File: config.mk
export PLATFORM = asap7
export DESIGN_NAME = press_classifier
export DESIGN_NICKNAME = d
export VERILOG_FILES = /design/src/rtl/press_classifier.sv
export SDC_FILE = /design/constraint.sdc
export NUM_CORES = 1
export LEC_CHECK = 0
export CORE_MARGIN = 1
export CORE_UTILIZATION = 50
export CORNER = BC
export DETAILED_ROUTE_END_ITERATION = 8
export DONT_BUFFER_PORTS = 1
export GPL_TIMING_DRIVEN = 0
export PLACE_DENSITY = 0.8
export SLEW_MARGIN = 25
export SYNTH_ARGS = -nofsm -noshare
export SYNTH_HDL_FRONTEND = slang
export SYNTH_SLANG_ARGS = --single-unit
File: constraint.sdc
# times in ps, capacitances in fF
create_clock -name clk -period 260 [get_ports clk]
set_clock_uncertainty 10 [all_clocks]
set_input_delay 65 -clock clk [delete_from_list [all_inputs] [get_ports clk]]
set_output_delay 65 -clock clk [all_outputs]
set_load 2 [all_outputs]
File: src/rtl/press_classifier.sv
// Turns the debounced button level into short, long and double press pulses.
// Pulses are one cycle wide, registered, and mutually exclusive.
//
// state     | meaning
// ----------+------------------------------------------------------------
// IDLE      | waiting for a fresh rising edge on db_level
// PRESS1    | first press held, counting toward the long-press threshold
// GAP       | first press released, counting the double-press window
// PRESS2    | second press seen (double already reported), wait for release
// LONG_HOLD | long press reported, wait for release
module press_classifier #(
  parameter int CNT_W    = 16,
  parameter int LONG_CYC = 50000,
  parameter int DBL_CYC  = 15000
) (
  input  logic clk,
  input  logic reset,
  input  logic db_level,
  output logic short_press,
  output logic long_press,
  output logic double_press,
  output logic held,
  output logic busy
);

  typedef enum logic [2:0] {
    IDLE      = 3'd0,
    PRESS1    = 3'd1,
    GAP       = 3'd2,
    PRESS2    = 3'd3,
    LONG_HOLD = 3'd4
  } state_t;

  localparam logic [CNT_W-1:0] LONG_TC = CNT_W'(LONG_CYC - 1);
  localparam logic [CNT_W-1:0] DBL_TC  = CNT_W'(DBL_CYC - 1);

  state_t           state, state_d;
  logic [CNT_W-1:0] cnt, cnt_d;
  logic             prev_level;
  logic             short_d, long_d, double_d, held_d, busy_d;

  // prev_level resets high so a button held through reset is not a rising edge.
  always_ff @(posedge clk) begin
    if (reset) begin
      state        <= IDLE;
      cnt          <= '0;
      prev_level   <= 1'b1;
      short_press  <= 1'b0;
      long_press   <= 1'b0;
      double_press <= 1'b0;
      held         <= 1'b0;
      busy         <= 1'b0;
    end else begin
      state        <= state_d;
      cnt          <= cnt_d;
      prev_level   <= db_level;
      short_press  <= short_d;
      long_press   <= long_d;
      double_press <= double_d;
      held         <= held_d;
      busy         <= busy_d;
    end
  end

  // Level tests come before terminal-count tests in every state.
  always_comb begin
    state_d = state;
    cnt_d   = cnt;
    case (state)
      IDLE: begin
        if (db_level && !prev_level) begin
          state_d = PRESS1;
          cnt_d   = '0;
        end
      end
      PRESS1: begin
        if (!db_level) begin
          state_d = GAP;
          cnt_d   = '0;
        end else if (cnt == LONG_TC) begin
          state_d = LONG_HOLD;
        end else begin
          cnt_d = cnt + 1'b1;
        end
      end
      GAP: begin
        if (db_level) begin
          state_d = PRESS2;
        end else if (cnt == DBL_TC) begin
          state_d = IDLE;
        end else begin
          cnt_d = cnt + 1'b1;
        end
      end
      PRESS2: begin
        if (!db_level) state_d = IDLE;
      end
      LONG_HOLD: begin
        if (!db_level) state_d = IDLE;
      end
      default: begin
        state_d = IDLE;
        cnt_d   = '0;
      end
    endcase
  end

  always_comb begin
    short_d  = (state == GAP) && !db_level && (cnt == DBL_TC);
    long_d   = (state == PRESS1) && db_level && (cnt == LONG_TC);
    double_d = (state == GAP) && db_level;
    held_d   = (state_d == LONG_HOLD);
    busy_d   = (state_d != IDLE);
  end

endmodule

==> metrics.cfg <==
[setup_path]
worstPathArrival_ps = 257
critPathRequiredTime_ps = 279
worstSetupEndpointType = register
slowest_delay_ps = 56
largest_driver_fanout_on_the_critical_path = 7
timing.critical_path.from_type = register
critical_path.cell_chain = OR4x2 > OR5x1 > NOR3x2 > OR3x2 > AO21x1 > AO32x2
critical-path-slowest-cell = DFFHQNx1
critPathKind = register to register

[pwr]
power_leakage_nw = 13.3
power.density_nw_per_um2 = 10600
irDropWorstVdd_v = 0.00430

[grt]
grt_pass1_vias = 1324
grt_overflow = 0
pin_count_of_the_biggest_net_entering_global_routing = 14
grt_first_pass_wirelength_um = 584
grt_usage_pct = 6.58

[status]
outcome = finished, final reports clean

[clock_tree]
cts.repair.resized = 0
clk_latency_ps = 37
hold_buffers = 0
path_clk_slew_ps = 30
cts.root.buffer_cell = BUFx2
clockBufferDepth = 2
cts_made_buffers = 3
cts.repair_timing.setup_buffer_count = 0
clock_tree_from_tritoncts = done
clock-sinks = 24
clock_tree.htree_level_count = 1

[timing]
rsz0062_at_grt = false
final.setup.tns_ps = 0
holdWs_ps = 10.4
measured_slew_at_the_worst_slew_check_pin_ps = 65.9
final.min_clock_period_ps = 238
fmaxAchievable_mhz = 4210
final-setup-viol-count = 0
slew_headroom_pct = 79.4
timing_hold_violations_final = 0
period_share_pct = 91.4
timing_max_transition_violations_final = 0

[synth]
combinational_family_with_the_most_area_after_synthesis = simple AND/OR/NAND/NOR gates
synth.most_common_cell = DFFHQNx1
synth_seq_area_share_pct = 34.3
synth-simple-area-share_pct = 37.0
syn-mean-instance-area_um2 = 0.127
syn-instance-count = 161
yosysUniqueCellTypes = 35
yosys-top-cells-count = DFFHQNx1 (24), INVx1 (23), OR3x1 (12), AND4x1 (9)
yosys.area.top_type = DFFHQNx1
post-synth-top-area-fraction_pct = 34.3
flop_and_latch_count_out_of_synthesis = 24
yosys_most_used_dff = DFFHQNx1
yosys-top-cells-area = DFFHQNx1 (34%), OR3x1 (5.1%), INVx1 (4.9%)
netlist_area_um2 = 20.4
synth_compound_gate_area_share_pct = 16.1
yosys.area_share.adder_pct = 0
synth_nets = 164
synth_xor_area_share_pct = 3.93
synth_async_sr_flop_share_pct = 0
yosysWarnings = 1

[floorplanning]
core-area_um2 = 39.2
num_rows = 23
floorplan.die.width_um = 8.39
die_height_um = 8.39
initial_cell_density_of_the_core_pct = 52.1
pin_count = 8
dieArea_um2 = 70.4

[route]
detail_route.drc_violations = 0
vias_per_cell = 6.73
wl_m4_um = 25
detailroute.via_count = 1420
route.final.wire_length_um = 340
dr.first_iter.drc_count = 39
antenna_left = 0
post_drt_wl_per_cell_um = 1.61
number_of_detailed_routing_iterations_run_before_antenna_repair = 2
routedLengthm2_um = 129
route.m3.wl_um = 177

[job]
timing.max_cap.violations = 0

[placement]
place.gp.congestion = 0.492
dp.final_hpwl_um = 261
io_buffers = 0

[finish]
layout.nets = 169
post_route_cells_drive_above_1_share_pct = 32.7
area_growth_from_synthesis_to_final_layout_pct = 8.21
antenna-diode-count = 0
fillerInstances = 194

[hold_path]
hold_class = input pin to register

[final timing paths]
| kind | slack, ps | from | cells past startpoint | to |
|---|---|---|---|---|
| min reg2reg | 36 | cnt[11]$_SDFFE_PP0P_ | 1 | cnt[11]$_SDFFE_PP0P_ |
| min | 10 | reset | 1 | long_press$_SDFF_PP0_ |
| max | 22 | cnt[0]$_SDFFE_PP0P_ | 6 | cnt[4]$_SDFFE_PP0P_ |
| max reg2reg | 22 | cnt[0]$_SDFFE_PP0P_ | 6 | cnt[4]$_SDFFE_PP0P_ |
[flip-flops by register name, summed over array words and instances, names as in the netlist]
| name | cells |
|---|---|
| state | 2 |
| cnt | 16 |
| prev_level | 1 |
| busy | 1 |
| held | 1 |
| short_press | 1 |
| double_press | 1 |
| long_press | 1 |
[layout make-up]
type	count	area [um^2]	area share (%)
well taps	46	1.34	6.07
plain buffers	7	0.642	2.90
flip-flops and latches	24	7.00	31.7
multi-input cells	105	11.6	52.6
inverters	25	1.15	5.21
clock buffers	4	0.335	1.52
[kinds of logic after synthesis]
family | count (synthesis)
buffers and inverters | 32
AO/OA/AOI/OAI | 27
flip-flops | 24
AND/OR/NAND/NOR | 73
XOR/XNOR | 5
[per-layer routing]
layer	part of all wire, %	global-route usage (%)
M2	38	14.4
M3	52	14.0
M4	7.4	1.38
M5	2.6	2.14
M7	0	0
M6	0	0
[layout by cell type (no fill, tap or decap), drive strengths merged]
master,n
DFFHQN,24
AOI21,1
AOI221,1
INV,25
OA211,4
OAI21,5
NOR2,3
AND5,1
OR4,9
NOR3,3
OA31,1
AND3,8
XOR2,2
OR5,4
OA21,4
AO33,1
OR3,13
OR2,7
OAI22,1
AO32,3
XNOR2,3
AND2,7
NAND2,9
AO21,5
OA22,1
BUF,11
AND4,9
[critical path, delay by kind of cell (launching register included)]
kind | cells | cell delay, ps
AOI/OAI and AO/OA | 2 | 33
DFF | 1 | 56
and+or+nand+nor | 4 | 128
[power breakdown]
group	leakage, nW	total (mW)	switching [mW]	internal [mW]
clock	0.217	0.0691	0.0440	0.0251
sequential	3.93	0.141	0.000798	0.140
combinational	9.20	0.0252	0.0148	0.0104
[metrics by stage]
stage                     setup slack [ps]  utilization (%)  cell area [um^2]  power [mW]  cells
after detailed placement              20.0             55.5              21.8       0.171    207
after global routing                  18.0             56.3              22.1       0.239    211
after global placement                21.1             55.5              21.8       0.171    207
final                                 22.4             56.3              22.1       0.235    211
after CTS                             24.0             56.3              22.1       0.236    211
after floorplan                       29.1                -              20.4       0.169    161
(Power assumes the default switching activity.)
